==> src/rtl/simmem_pkg.sv <==
`default_nettype none
// ------------------------------------------------------------------
// simmem_pkg: shared address/identifier types for the memory simulator
// Rev 1.0
// ------------------------------------------------------------------
package simmem_pkg;

    typedef logic [31:0] waddr_t;
    typedef logic [31:0] raddr_t;
    typedef logic [3:0]  write_iid_t;
    typedef logic [3:0]  read_iid_t;

    typedef enum logic [1:0] {
        IDLE    = 2'd0,
        SERVE_R = 2'd1,
        SERVE_W = 2'd2,
        TURN    = 2'd3
    } rw_sched_state_e;

    typedef enum logic {
        DIR_R = 1'b0,
        DIR_W = 1'b1
    } rw_dir_e;

endpackage
`default_nettype wire

==> src/rtl/simmem_rw_scheduler.sv <==
`default_nettype none
// ------------------------------------------------------------------
// simmem_rw_scheduler: one-direction-at-a-time R/W address gate with
// streak capping and bus-turnaround idle cycles.  Rev 1.0
// ------------------------------------------------------------------
module simmem_rw_scheduler
    import simmem_pkg::*;
#(
    parameter int TurnaroundCycles = 2,
    parameter int MaxStreak        = 4
) (
    input  logic            clk_i,
    input  logic            rst_ni,
    input  waddr_t          waddr_i,
    input  write_iid_t      waddr_iid_i,
    input  logic            waddr_valid_i,
    output logic            waddr_ready_o,
    input  raddr_t          raddr_i,
    input  read_iid_t       raddr_iid_i,
    input  logic            raddr_valid_i,
    output logic            raddr_ready_o,
    output waddr_t          core_waddr_o,
    output write_iid_t      core_waddr_iid_o,
    output logic            core_waddr_valid_o,
    input  logic            core_waddr_ready_i,
    output raddr_t          core_raddr_o,
    output read_iid_t       core_raddr_iid_o,
    output logic            core_raddr_valid_o,
    input  logic            core_raddr_ready_i,
    output rw_sched_state_e sched_state_o
);

    localparam int STREAK_W   = $clog2(MaxStreak + 1);
    localparam int TURN_CNT_W = (TurnaroundCycles > 0) ? $clog2(TurnaroundCycles + 1) : 1;
    localparam logic [STREAK_W-1:0]   STREAK_MAX = STREAK_W'(MaxStreak);
    localparam logic [TURN_CNT_W-1:0] TURN_LOAD  =
        (TurnaroundCycles > 0) ? TURN_CNT_W'(TurnaroundCycles - 1) : '0;
    localparam bit NO_TURN = (TurnaroundCycles == 0);

    rw_sched_state_e       state_q, state_d;
    rw_dir_e               last_dir_q, last_dir_d;
    rw_dir_e               target_dir_q, target_dir_d;
    logic [STREAK_W-1:0]   streak_q, streak_d, streak_nxt;
    logic [TURN_CNT_W-1:0] turn_cnt_q, turn_cnt_d;

    logic    enter_serve;
    logic    enter_turn;
    rw_dir_e switch_dir;
    logic    fire;

    always_ff @(posedge clk_i or negedge rst_ni) begin
        if (!rst_ni) begin
            state_q      <= IDLE;
            last_dir_q   <= DIR_R;
            target_dir_q <= DIR_R;
            streak_q     <= '0;
            turn_cnt_q   <= '0;
        end else begin
            state_q      <= state_d;
            last_dir_q   <= last_dir_d;
            target_dir_q <= target_dir_d;
            streak_q     <= streak_d;
            turn_cnt_q   <= turn_cnt_d;
        end
    end

    always_comb begin
        state_d      = state_q;
        last_dir_d   = last_dir_q;
        target_dir_d = target_dir_q;
        streak_d     = streak_q;
        turn_cnt_d   = turn_cnt_q;
        enter_serve  = 1'b0;
        enter_turn   = 1'b0;
        switch_dir   = DIR_R;
        fire         = 1'b0;
        streak_nxt   = streak_q;

        case (state_q)
            IDLE: begin
                if (raddr_valid_i || waddr_valid_i) begin
                    switch_dir = raddr_valid_i ? DIR_R : DIR_W;
                    if (switch_dir == last_dir_q) enter_serve = 1'b1;
                    else                          enter_turn  = 1'b1;
                end
            end
            SERVE_R: begin
                fire = raddr_valid_i && core_raddr_ready_i;
                if (fire && streak_q != STREAK_MAX) streak_nxt = streak_q + 1'b1;
                streak_d = streak_nxt;
                if (waddr_valid_i && (streak_nxt == STREAK_MAX || !raddr_valid_i)) begin
                    switch_dir = DIR_W;
                    enter_turn = 1'b1;
                end else if (!raddr_valid_i && !waddr_valid_i) begin
                    state_d = IDLE;
                end
            end
            SERVE_W: begin
                fire = waddr_valid_i && core_waddr_ready_i;
                if (fire && streak_q != STREAK_MAX) streak_nxt = streak_q + 1'b1;
                streak_d = streak_nxt;
                if (raddr_valid_i && (streak_nxt == STREAK_MAX || !waddr_valid_i)) begin
                    switch_dir = DIR_R;
                    enter_turn = 1'b1;
                end else if (!raddr_valid_i && !waddr_valid_i) begin
                    state_d = IDLE;
                end
            end
            TURN: begin
                // The target is committed on entry; a dropped request is noticed by the serve state.
                if (turn_cnt_q == '0) begin
                    switch_dir  = target_dir_q;
                    enter_serve = 1'b1;
                end else begin
                    turn_cnt_d = turn_cnt_q - 1'b1;
                end
            end
            default: state_d = IDLE;
        endcase

        if (enter_turn && !NO_TURN) begin
            state_d      = TURN;
            target_dir_d = switch_dir;
            turn_cnt_d   = TURN_LOAD;
        end else if (enter_turn || enter_serve) begin
            state_d    = (switch_dir == DIR_R) ? SERVE_R : SERVE_W;
            last_dir_d = switch_dir;
            streak_d   = '0;
        end
    end

    always_comb begin
        core_raddr_valid_o = raddr_valid_i      && (state_q == SERVE_R);
        raddr_ready_o      = core_raddr_ready_i && (state_q == SERVE_R);
        core_waddr_valid_o = waddr_valid_i      && (state_q == SERVE_W);
        waddr_ready_o      = core_waddr_ready_i && (state_q == SERVE_W);
    end

    assign core_waddr_o     = waddr_i;
    assign core_waddr_iid_o = waddr_iid_i;
    assign core_raddr_o     = raddr_i;
    assign core_raddr_iid_o = raddr_iid_i;
    assign sched_state_o    = state_q;

endmodule
`default_nettype wire

==> config.mk <==
export PLATFORM = ihp-sg13g2
export DESIGN_NAME = simmem_rw_scheduler
export DESIGN_NICKNAME = d
export VERILOG_FILES = /design/src/rtl/simmem_pkg.sv /design/src/rtl/simmem_rw_scheduler.sv
export SDC_FILE = /design/constraint.sdc
export NUM_CORES = 1
export LEC_CHECK = 0
export BUFFER_PORTS_ARGS = -buffer_cell sg13g2_buf_4
export CORE_MARGIN = 22
export CORE_UTILIZATION = 32
export DETAILED_ROUTE_END_ITERATION = 10
export GPL_TIMING_DRIVEN = 1
export PLACE_DENSITY = 0.81
export SYNTH_ARGS = -nofsm -noshare
export SYNTH_HDL_FRONTEND = slang
export SYNTH_SLANG_ARGS = --single-unit
==> constraint.sdc <==
create_clock -name clk_i -period 1.46 [get_ports clk_i]
set_clock_uncertainty 0.2 [all_clocks]
set_input_delay 0.073 -clock clk_i [delete_from_list [all_inputs] [get_ports clk_i]]
set_output_delay 0.073 -clock clk_i [all_outputs]
set_load 0.02 [all_outputs]
Word-level counts from Yosys, hierarchy flattened
Index checks and enable logic that the tools add are counted.
- register bits after elaboration: 9
- input bits: 78
- output and inout bits: 78
- reduce and logical (&&, ||, !) cells: 24
- add/subtract/negate cells: 2
- bitwise gates (word level): 1
- multiplexer cells: 30
- eq/ne operators: 10
- operator list (cell ; count):
    2-bit 2-to-1 mux ; 9
    3-bit 2-to-1 mux ; 6
    1-bit logical AND ; 11
    1-bit 2-to-1 mux ; 10
    4-bit != test (second input constant) ; 2
    3-bit equality test (second input constant) ; 2
    3-bit case mux with 2 select lines ; 1
    2-bit equality test (second input constant) ; 2
    2-bit zero test ; 2
    1-bit logical OR ; 4
    1-bit case mux with 4 select lines ; 1
    2-bit case mux with 2 select lines ; 1
    2-bit AND reduction ; 2
    4-bit nonzero test ; 1
    3-bit by 1-bit adder with 3-bit output (second input constant) ; 1
    3-bit != test (second input constant) ; 1
    1-bit case mux with 3 select lines ; 1
    3-bit AND reduction ; 1
    2-bit by 1-bit equality test with 1-bit output (second input constant) ; 1
    1-bit zero test ; 2
    2-bit != test (second input constant) ; 1
    1-bit case mux with 2 select lines ; 1
    2-bit nonzero test ; 1
    2-bit by 1-bit subtractor with 2-bit output (second input constant) ; 1
    2 further kinds ; 2

Logic depth before layout (Yosys ltp)
Gate-level depths: netlist (run 1).
- depth after elaboration: 12
- depth in mapped cells: 6

Worst setup path after synthesis (run 1)
Ideal clock, no wire load.
- path kind: reg-to-reg
- start point: register state_q[1], in the netlist sched_state_o[1]
- end point: register state_q[1], in the netlist sched_state_o[1]
- buffers on the path: 1
- required time: 1.132 ns
- cell stages (with the launch flop): 7
- library setup time: 0.128 ns
- setup slack: 0.216 ns
- arrival time: 0.916 ns
- cells stage by stage: dfrbpq_1 -> buf_4 -> nand3b_1 -> nand3b_1 -> a221oi_1 -> nor2b_1 -> o21ai_1
- cells in the longest elaborated chain, start to end: 5
- RTL lines (what ; RTL line ; RTL):
    start: declaration ; simmem_rw_scheduler.sv:40 ; rw_sched_state_e state_q, state_d;
    start signal: assignment ; simmem_rw_scheduler.sv:59 ; state_q <= state_d;
    2-bit equality test, or another cell as far along ; simmem_rw_scheduler.sv:79 ; case (state_q)
    1-bit case mux with 3 select lines, or another cell as far along ; simmem_rw_scheduler.sv:79 ;
    1-bit logical OR, or another cell as far along ; simmem_rw_scheduler.sv:125 ; end else if (enter_turn || enter_serve) begin
    4-bit != test (no line), or another cell as far along ; - ;
    3-bit AND reduction (no line) / 2-bit 2-to-1 mux (equally long branches) ; - ;
Several ways; a longest one is shown, not always the timed one. The select of a mux whose other input is x is not followed.
A chain may end at the register's enable or synchronous reset.

Final worst setup path (run 1)
- start point: register state_q[1], in the netlist sched_state_o[1]
- end point: register target_dir_q
- cells in the longest elaborated chain, start to end: 2
- RTL lines (what ; RTL line ; RTL):
    2-bit equality test, or another cell as far along ; simmem_rw_scheduler.sv:79 ;
    1-bit case mux with 4 select lines / 1-bit case mux with 3 select lines (equally long branches) ; simmem_rw_scheduler.sv:79 ;
    end signal: assignment ; simmem_rw_scheduler.sv:61 ; target_dir_q <= target_dir_d;
    end: declaration ; simmem_rw_scheduler.sv:42 ; rw_dir_e target_dir_q, target_dir_d;
Several ways; a longest one is shown, not always the timed one.

==> metrics.md, run 1 <==
| Metric | Value |
|---|---|
| Iter 0 DRT Violations | `43` |
| Slew @ Worst Pin | `243 ps` |
| Placer Congestion | `0.525` |
| CP Launch Type | `flop` |
| Vias | `878` |
| Post-cts hold buffer count | `73` |
| Hold Slack | `116 ps` |
| Share of cells above drive strength 1 | `0.0970` |
| Yosys reg bits | `9` |
| Max Root-Sink Buffers | `2` |
| Max H-tree Level | `1` |
| Top Layer Used | `Metal4` |
| Placed Instances | `88` |
| Die area | `13400 um^2` |
| Clock transition at path regs | `40 ps` |
| First-pass GRT wire length | `8980 um` |
| Syn Std Cell Area | `1650 um^2` |
| Normalized max-slew margin | `0.903` |
| Post-CTS resize count | `0` |
| CTS Root Cell | `buf_4` |
| Design Area, Final | `2520 um^2` |
| Synth cell types | `24` |
| Row Count | `18` |
| # fillers | `279` |
| DRT Pass-1 Iters | `4` |
| Leakage | `175 nW` |
| Starting Density | `0.339` |
| Setup ws final | `114 ps` |
| Worst skew pair latency | `170 ps` |
| Placed wire-length estimate | `2150 um` |
| Fin cells | `165` |
| Min Clock Period, post-route | `1350 ps` |
| Inserted Clock Buffers | `3` |
| Synth warn | `1` |
| Gr usage total | `0.0653` |
| Share of the synthesized area in the top cell type | `0.316` |
| Die X-Extent | `116 um` |
| Metal4 WL | `43 um` |
| Sequential fraction of the synthesis area | `0.267` |
| Setup_tns | `0 ps` |
| Critical path required time | `1310 ps` |
| Area grow syn2layout | `52.5%` |
| Hold Vio Cnt, Final | `0` |
| I/O Buffers | `11` |
| Setup violators final | `0` |
| RSZ-0062 raised after global routing | `false` |
| Initial antenna violation count | `0` |
| Final max-slew violation count | `0` |
| Worst Path Max Fanout | `8` |
| Top Ports | `156` |
| Setup WS pre-CTS | `145 ps` |
| Metal2 Wirelength | `3810 um` |
| Number of nets still failing antenna checks after routing | `0` |
| Status | `completed` |
| Worst hold path class | `reg2reg` |
| Pin count of the biggest net entering global routing | `9` |
| Gate Count Post-Synth | `148` |
| Routed WL | `6560 um` |
| Avg Cell Area, Syn | `11.2 um^2` |
| Mapped Nets | `226` |
| CTS tree | `done` |
| CP endpoint kind | `flop` |
| Metal3 Wirelength | `2710 um` |
| WL per Instance | `39.8 um` |
| Clk sink count | `9` |
| Max-cap violation count | `0` |
| Layout Nets | `244` |
| DRC viols | `0` |
| Die Y | `116 um` |
| CP arrival | `1200 ps` |
| Fmax | `0.743 GHz` |
| Ant diodes | `0` |
| Period utilisation layout | `0.922` |
| Area contributors post-synth | `buf_1, dfrbpq_1, and2_1` |
| Vias in the first global route | `970` |
| Dpl cell area | `1280 um^2` |
| P per Cell Area | `523 nW/um^2` |
| VDD IR max | `0.840 mV` |
| Pins over their fanout limit | `0` |
| Critical path class | `reg2reg` |
| GR Overflow Total | `0` |
| # Post-CTS Setup Buffers | `0` |
| N_taps | `0` |
| Core area | `4870 um^2` |
| DR vias/cell | `5.32` |
| Yosys top cell by area | `buf_1` |
-- path summary, 6_finish.rpt --
path / start / to / slack (ps) / depth (start not counted)
min in group asynchronous: rst_ni / turn_cnt_q[0] / 250 / 2
worst max-delay path: sched_state_o[1] / target_dir_q / 110 / 6
worst min-delay path: turn_cnt_q[1] / turn_cnt_q[1] / 120 / 1
max in group asynchronous: rst_ni / streak_q[2] / 510 / 3
worst max register to register: sched_state_o[1] / target_dir_q / 110 / 6
worst min register to register: turn_cnt_q[1] / turn_cnt_q[1] / 120 / 1
-- cell families after synthesis --
group / after synthesis / share of synthesized area
AO/OA/AOI/OAI: 13 / 0.0791
XOR/XNOR: 2 / 0.0176
multiplexers: 3 / 0.0330
AND/OR/NAND/NOR: 43 / 0.248
buffers and inverters: 78 / 0.355
flip-flops: 9 / 0.267
-- placed cells by master, fill, tap and decap left out --
master,count
a21oi_1,3
a221oi_1,2
a22oi_1,1
and2_1,9
and3_1,3
buf_1,3
buf_4,15
dfrbpq_1,9
dlygate4sd3_1,73
inv_1,4
mux2_1,3
nand2_1,4
nand2b_1,2
nand3_1,2
nand3b_1,6
nand4_1,1
nor2_1,6
nor2b_1,7
nor2b_2,1
nor3_1,1
o21ai_1,7
or2_1,1
xnor2_1,2
-- metal layers --
metal   vias up  track usage
Metal1      446            -
Metal2      420        0.180
Metal3       12       0.0925
Metal4        0            0
Metal5        -            0
-- registers in the layout, indices dropped and copies added (netlist names) --
| register | count |
|---|---|
| sched_state_o | 2 |
| streak_q | 3 |
| target_dir_q | 1 |
| turn_cnt_q | 2 |
| last_dir_q | 1 |
-- worst max-delay path, stage by stage (launching register included) --
cell,delay [ps]
dfrbpq_1,250
buf_4,150
nor2_1,60
nand3_1,70
a21oi_1,70
a22oi_1,220
mux2_1,220
-- synth_stat cells, drive strengths merged --
cell type and instances:
a21oi 3, a221oi 2, a22oi 1, and2 9
and3 3, buf 75, dfrbpq 9, inv 3
mux2 3, nand2 4, nand2b 2, nand3 2
nand3b 6, nand4 1, nor2 6, nor2b 8
nor3 1, o21ai 7, or2 1, xnor2 2
-- area by class of cell --
class | instances | area, um^2 | area share
Timing Repair Buffer | 88 | 1390 | 0.551
Multi-Input combinational cell | 61 | 624 | 0.248
Sequential cell | 9 | 441 | 0.175
Clock buffer | 3 | 43.5 | 0.0173
Inverter | 3 | 16.3 | 0.00648
Clock inverter | 1 | 5.44 | 0.00216
-- report_power, final --
part	switching, mW	internal, mW	total (mW)
clock	0.0552	0.0773	0.133
combinational	0.317	0.347	0.664
sequential	0.0652	0.456	0.521
-- metrics by stage --
stage | util | power [mW]
finish | 0.518 | 1.32
global route | 0.518 | 1.39
CTS | 0.518 | 1.31
detailed placement | 0.262 | 0.985
global placement | 0.262 | 0.967
floorplan | - | 0.962
Power figures use the tool's default switching activity.
==> run 2, diff against run 1 <==
CORE_ASPECT_RATIO = 0.75   (was not set)
==> run 2 against run 1 <==
Total power shrank 1.2%. Die area grew 0.49%. Cell count grew 0.61%.
==> metrics.md, run 2 (synthesis results as in run 1) <==
| Metric | Value |
|---|---|
| DRT Pass-1 Iters | `3 (was 4)` |
| Fmax | `0.732 GHz (was 0.743 GHz)` |
| Switch Pwr | `0.427 mW (was 0.437 mW)` |
| # Post-CTS Setup Buffers | `0 (unchanged)` |
| Max H-tree Level | `1 (unchanged)` |
| WL per Instance | `38.5 um (was 39.8 um)` |
| Top reg by flops | `streak_q (unchanged)` |
| Final max-slew violation count | `0 (unchanged)` |
| Top Ports | `156 (unchanged)` |
| Hold Vio Cnt, Final | `0 (unchanged)` |
| Leakage | `183 nW (was 175 nW)` |
| Worst Path Max Fanout | `8 (unchanged)` |
| Max Root-Sink Buffers | `2 (unchanged)` |
| Sw Ratio | `0.328 (was 0.332)` |
| Starting Density | `0.331 (was 0.339)` |
| Routed WL | `6390 um (was 6560 um)` |
| Setup_tns | `0 ps (unchanged)` |
| Max-cap violation count | `0 (unchanged)` |
| Vias | `858 (was 878)` |
| CP endpoint kind | `flop (unchanged)` |
| CTS Root Cell | `buf_4 (unchanged)` |
| Critical path required time | `1310 ps (about the same)` |
| Worst skew pair latency | `160 ps (was 170 ps)` |
| Clock power frac | `0.099 (was 0.101)` |
| Vias in the first global route | `1020 (was 970)` |
| Iter 0 DRT Violations | `30 (was 43)` |
| Inserted Clock Buffers | `3 (unchanged)` |
| Initial antenna violation count | `0 (unchanged)` |
| Critical path class | `reg2reg (unchanged)` |
| Status | `completed (unchanged)` |
| Part of the power in registers | `0.395 (was 0.396)` |
| VDD IR max | `2.49 mV (was 0.840 mV)` |
| Power Total | `1.30 mW (was 1.32 mW)` |
| I/O Buffers | `11 (unchanged)` |
| Placed wire-length estimate | `1990 um (was 2150 um)` |
| DR vias/cell | `5.17 (was 5.32)` |
| Core area | `4990 um^2 (was 4870 um^2)` |
| Pin count of the biggest net entering global routing | `9 (unchanged)` |
| DRC viols | `0 (unchanged)` |
| Die Y | `106 um (was 116 um)` |
| First-pass GRT wire length | `8760 um (was 8980 um)` |
| Period utilisation layout | `0.936 (was 0.922)` |
| P per Cell Area | `517 nW/um^2 (was 523 nW/um^2)` |
| CTS tree | `done (unchanged)` |
| CP arrival | `1210 ps (was 1200 ps)` |
| Share of cells above drive strength 1 | `0.0904 (was 0.0970)` |
| Gr usage total | `0.0616 (was 0.0653)` |
| Min Clock Period, post-route | `1370 ps (was 1350 ps)` |
| Pins over their fanout limit | `0 (unchanged)` |
| Layout Nets | `245 (was 244)` |
| Clock transition at path regs | `40 ps (about the same)` |
| Area grow syn2layout | `52.5% (unchanged)` |
| Commonest non-fill, non-tap cell in the layout | `dlygate4sd3_1 (unchanged)` |
| Placer Congestion | `0.484 (was 0.525)` |
| Largest register FFs | `3 (unchanged)` |
| CP Launch Type | `flop (unchanged)` |
| Setup violators final | `0 (unchanged)` |
| Worst hold path class | `reg2reg (unchanged)` |
| Ant diodes | `0 (unchanged)` |
| P_int | `0.875 mW (was 0.880 mW)` |
| Number of nets still failing antenna checks after routing | `0 (unchanged)` |
| Row Count | `16 (was 18)` |
| Most frequent cells in the layout | `dlygate4sd3_1, buf_4, and2_1, dfrbpq_1 (unchanged)` |
| Clk sink count | `9 (unchanged)` |
| Normalized max-slew margin | `0.901 (was 0.903)` |
| RSZ-0062 raised after global routing | `false (unchanged)` |
| Die area | `13500 um^2 (was 13400 um^2)` |
| N_taps | `0 (unchanged)` |
| Combinational share of power | `0.506 (was 0.504)` |
| Slew @ Worst Pin | `249 ps (was 243 ps)` |
| GR Overflow Total | `0 (unchanged)` |
| Die X-Extent | `127 um (was 116 um)` |
## run 2: final cells by class
type,count,area [um^2]
multi-input cells,61,624
inverters,3,16.3
fillers,292,2470
repair buffers,89,1390
clock buffers,3,43.5
clock inverters,1,5.44
flip-flops and latches,9,441
## run 2: path summary, 6_finish.rpt
| path | from | end | slack [ps] | cells after the start |
|---|---|---|---|---|
| max | sched_state_o[1] | target_dir_q | 90 | 6 |
| min | turn_cnt_q[1] | turn_cnt_q[1] | 100 | 1 |
| max reg2reg | sched_state_o[1] | target_dir_q | 90 | 6 |
| min reg2reg | turn_cnt_q[1] | turn_cnt_q[1] | 100 | 1 |
| max in group asynchronous | rst_ni | last_dir_q | 560 | 3 |
| min in group asynchronous | rst_ni | turn_cnt_q[1] | 260 | 2 |
## run 2: per-layer routing
| metal | share of wire | vias up | GRT usage | wire, um |
|---|---|---|---|---|
| Metal1 | - | 447 | - | - |
| Metal2 | 0.58 | 407 | 0.160 | 3740 |
| Metal3 | 0.41 | 4 | 0.0952 | 2640 |
| Metal4 | 0.0016 | 0 | 0 | 10 |
| Metal5 | 0 | - | 0 | 0 |
## run 2: critical path: stages, from the launching register on
cell and delay, ps:
dfrbpq_1 220, buf_1 180, nor2_1 90, nand3_1 60, a21oi_1 70, a22oi_1 230, mux2_1 210
## run 2: through the flow
stage                     area, um^2   util  hold WS, ps  worst slack, ps  std cells
final                           2520  0.504         98.9             94.1        166
after global routing            2520  0.504          107             18.9        166
after CTS                       2520  0.504          101              108        166
after detailed placement        1280  0.256        -53.9              118         89
after global placement          1280  0.256        -53.9              157         89
after floorplan                 1650      -        -30.0              216        148
## run 2: timing repair
action	4_1_cts	5_1_grt
hold buffers	73	0
resized for setup	0	0
hold endpoints to repair	74	0
## run 2: power groups by stage
stage          Sequential, mW  Combinational, mW  Clock [mW]
6_report                0.514              0.659       0.128
5_1_grt                 0.524              0.718       0.143
2_1_floorplan           0.513              0.449           0
3_3_place_gp            0.515              0.455           0
4_1_cts                 0.513              0.663       0.133
3_5_place_dp            0.517              0.462           0
==> run 3, diff against run 2 <==
clock period = 1.4 ns   (was 1.46 ns; I/O delays follow)
==> run 3 against run 2 <==
Worst setup slack gained 9.8 ps. Sequential share of layout area shrank 0.35 points. Utilization grew 1.2 points. Wire length grew 7.1%. Combinational power grew 14%. Highest routed layer unchanged.
==> metrics.md, run 3 (synthesis results as in run 1) <==
| Metric | Value |
|---|---|
| Slew @ Worst Pin | `220 ps (was 249 ps)` |
| P_int | `0.952 mW (was 0.875 mW)` |
| Ant diodes | `0 (unchanged)` |
| RSZ-0062 raised after global routing | `true (was false)` |
| # fillers | `283 (was 292)` |
| CTS Root Cell | `buf_4 (unchanged)` |
| Fmax | `0.772 GHz (was 0.732 GHz)` |
| Placed wire-length estimate | `2220 um (was 1990 um)` |
| Design Area, Final | `2580 um^2 (was 2520 um^2)` |
| CP Launch Type | `flop (unchanged)` |
| Vias in the first global route | `975 (was 1020)` |
| DRC viols | `0 (unchanged)` |
| Inserted Clock Buffers | `3 (unchanged)` |
| Largest register FFs | `3 (unchanged)` |
| Combinational share of power | `0.525 (was 0.506)` |
| Part of the power in registers | `0.382 (was 0.395)` |
| Placer Congestion | `0.480 (was 0.484)` |
| DRT Pass-1 Iters | `4 (was 3)` |
| WL per Instance | `39.5 um (was 38.5 um)` |
| Fin cells | `173 (was 166)` |
| Max H-tree Level | `1 (unchanged)` |
| Max Root-Sink Buffers | `2 (unchanged)` |
| P per Cell Area | `556 nW/um^2 (was 517 nW/um^2)` |
| Normalized max-slew margin | `0.912 (was 0.901)` |
| Commonest non-fill, non-tap cell in the layout | `dlygate4sd3_1 (unchanged)` |
| Metal3 Usage GRT | `0.0960 (was 0.0952)` |
| Critical path required time | `1230 ps (was 1310 ps)` |
| GR Overflow Total | `0 (unchanged)` |
| Setup_tns | `0 ps (unchanged)` |
| Metal4 Track Usage GR | `0.00144 (was 0)` |
| Starting Density | `0.331 (unchanged)` |
| Status | `completed (unchanged)` |
| Core area | `4990 um^2 (unchanged)` |
| Hold Vio Cnt, Final | `0 (unchanged)` |
| Initial antenna violation count | `0 (unchanged)` |
| Layout Nets | `252 (was 245)` |
| Dpl cell area | `1290 um^2 (was 1280 um^2)` |
| Post-layout util | `0.517 (was 0.504)` |
| Pin count of the biggest net entering global routing | `9 (unchanged)` |
| Worst skew pair latency | `160 ps (about the same)` |
| CP arrival | `1130 ps (was 1210 ps)` |
| Reg2reg setup slack | `100 ps (was 90 ps)` |
| Vias | `931 (was 858)` |
| Setup violators final | `0 (unchanged)` |
| Top Ports | `156 (unchanged)` |
| Max-cap violation count | `0 (unchanged)` |
| HP Start | `turn_cnt_q[1] (unchanged)` |
| Switch Pwr | `0.482 mW (was 0.427 mW)` |
| Leakage | `180 nW (was 183 nW)` |
| Setup WS pre-CTS | `14.5 ps (was 118 ps)` |
| Top reg by flops | `streak_q (unchanged)` |
| Clk sink count | `9 (unchanged)` |
| Worst reg2reg startpoint | `sched_state_o[1] (unchanged)` |
| Row Count | `16 (unchanged)` |
| Critical path class | `reg2reg (unchanged)` |
| Min Clock Period, post-route | `1300 ps (was 1370 ps)` |
| Most frequent cells in the layout | `dlygate4sd3_1, buf_4, and2_1, buf_1, dfrbpq_1 (was dlygate4sd3_1, buf_4, and2_1, dfrbpq_1)` |
| Die X-Extent | `127 um (unchanged)` |
| Gr usage total | `0.0652 (was 0.0616)` |
| Hold Path Sink | `turn_cnt_q[1] (unchanged)` |
| Iter 0 DRT Violations | `46 (was 30)` |
| Setup ws final | `104 ps (was 94.1 ps)` |
| CP endpoint kind | `flop (unchanged)` |
| First-pass GRT wire length | `8970 um (was 8760 um)` |
| Hold Slack | `106 ps (was 98.9 ps)` |
| Worst hold path class | `reg2reg (unchanged)` |
| DR vias/cell | `5.38 (was 5.17)` |
| CTS tree | `done (unchanged)` |
| Worst Path Max Fanout | `8 (unchanged)` |
| Metal2 Usage GRT | `0.174 (was 0.160)` |
| Clock transition at path regs | `40 ps (about the same)` |
| Reg2Reg Depth | `7 (was 6)` |
| Clock power frac | `0.093 (was 0.099)` |
| I/O Buffers | `11 (unchanged)` |
| Share of cells above drive strength 1 | `0.116 (was 0.0904)` |
| Power Total | `1.43 mW (was 1.30 mW)` |
| Period utilisation layout | `0.926 (was 0.936)` |
| Pins over their fanout limit | `0 (unchanged)` |
| Die area | `13500 um^2 (unchanged)` |
| Capture point of the worst reg-to-reg path | `sched_state_o[1] (was target_dir_q)` |
| Sw Ratio | `0.336 (was 0.328)` |
| N_taps | `0 (unchanged)` |
| Min-Delay Path Depth | `1 (unchanged)` |
| Final max-slew violation count | `0 (unchanged)` |
| Routed WL | `6840 um (was 6390 um)` |
| VDD IR max | `7.23 mV (was 2.49 mV)` |
| Die Y | `106 um (unchanged)` |
| Area grow syn2layout | `56.3% (was 52.5%)` |
| Placed Instances | `90 (was 89)` |
| Number of nets still failing antenna checks after routing | `0 (unchanged)` |
| Global-route layer with the greatest usage | `Metal2 (unchanged)` |
run 3: how the worst max path moves through the flow:
stage / from / to / depth (start not counted)
finish: sched_state_o[1] / sched_state_o[1] / 7
global route: sched_state_o[1] / sched_state_o[1] / 6
CTS: sched_state_o[1] / sched_state_o[1] / 6
detailed placement: sched_state_o[1] / sched_state_o[1] / 6
global placement: sched_state_o[1] / sched_state_o[1] / 6
floorplan: sched_state_o[1] / sched_state_o[1] / 6
run 3: repair_timing:
item                                    CTS  global route
hold buffers                             73             0
hold endpoints to repair                 75             0
gates resized for setup                   0             2
endpoints found under the setup margin    0             4
setup buffers                             0             6
run 3: final cells by class:
class	instances	area (um^2)	share of cell area
clock inverters	1	5.44	0.00211
multi-input cells	61	628	0.243
inverters	3	16.3	0.00633
flip-flops and latches	9	443	0.172
repair buffers	96	1440	0.560
clock buffers	3	43.5	0.0169
run 3: critical path, stage by stage (launching register included):
cell and delay [ps]:
dfrbpq_2 230, buf_2 120, nand3b_1 130, nor2_1 120, a221oi_1 70, buf_2 120
nor2b_1 80, o21ai_1 100
run 3: layer usage:
| metal | wire length [um] | part of all wire |
|---|---|---|
| Metal3 | 2790 | 0.41 |
| Metal5 | 0 | 0 |
| Metal4 | 95 | 0.014 |
| Metal2 | 3960 | 0.58 |
run 3: power by group through the flow:
stage | Sequential [mW] | Clock (mW) | Combinational, mW
floorplan | 0.535 | 0 | 0.468
global placement | 0.543 | 0 | 0.481
detailed placement | 0.548 | 0 | 0.507
CTS | 0.543 | 0.136 | 0.716
global route | 0.557 | 0.144 | 0.816
finish | 0.548 | 0.134 | 0.753
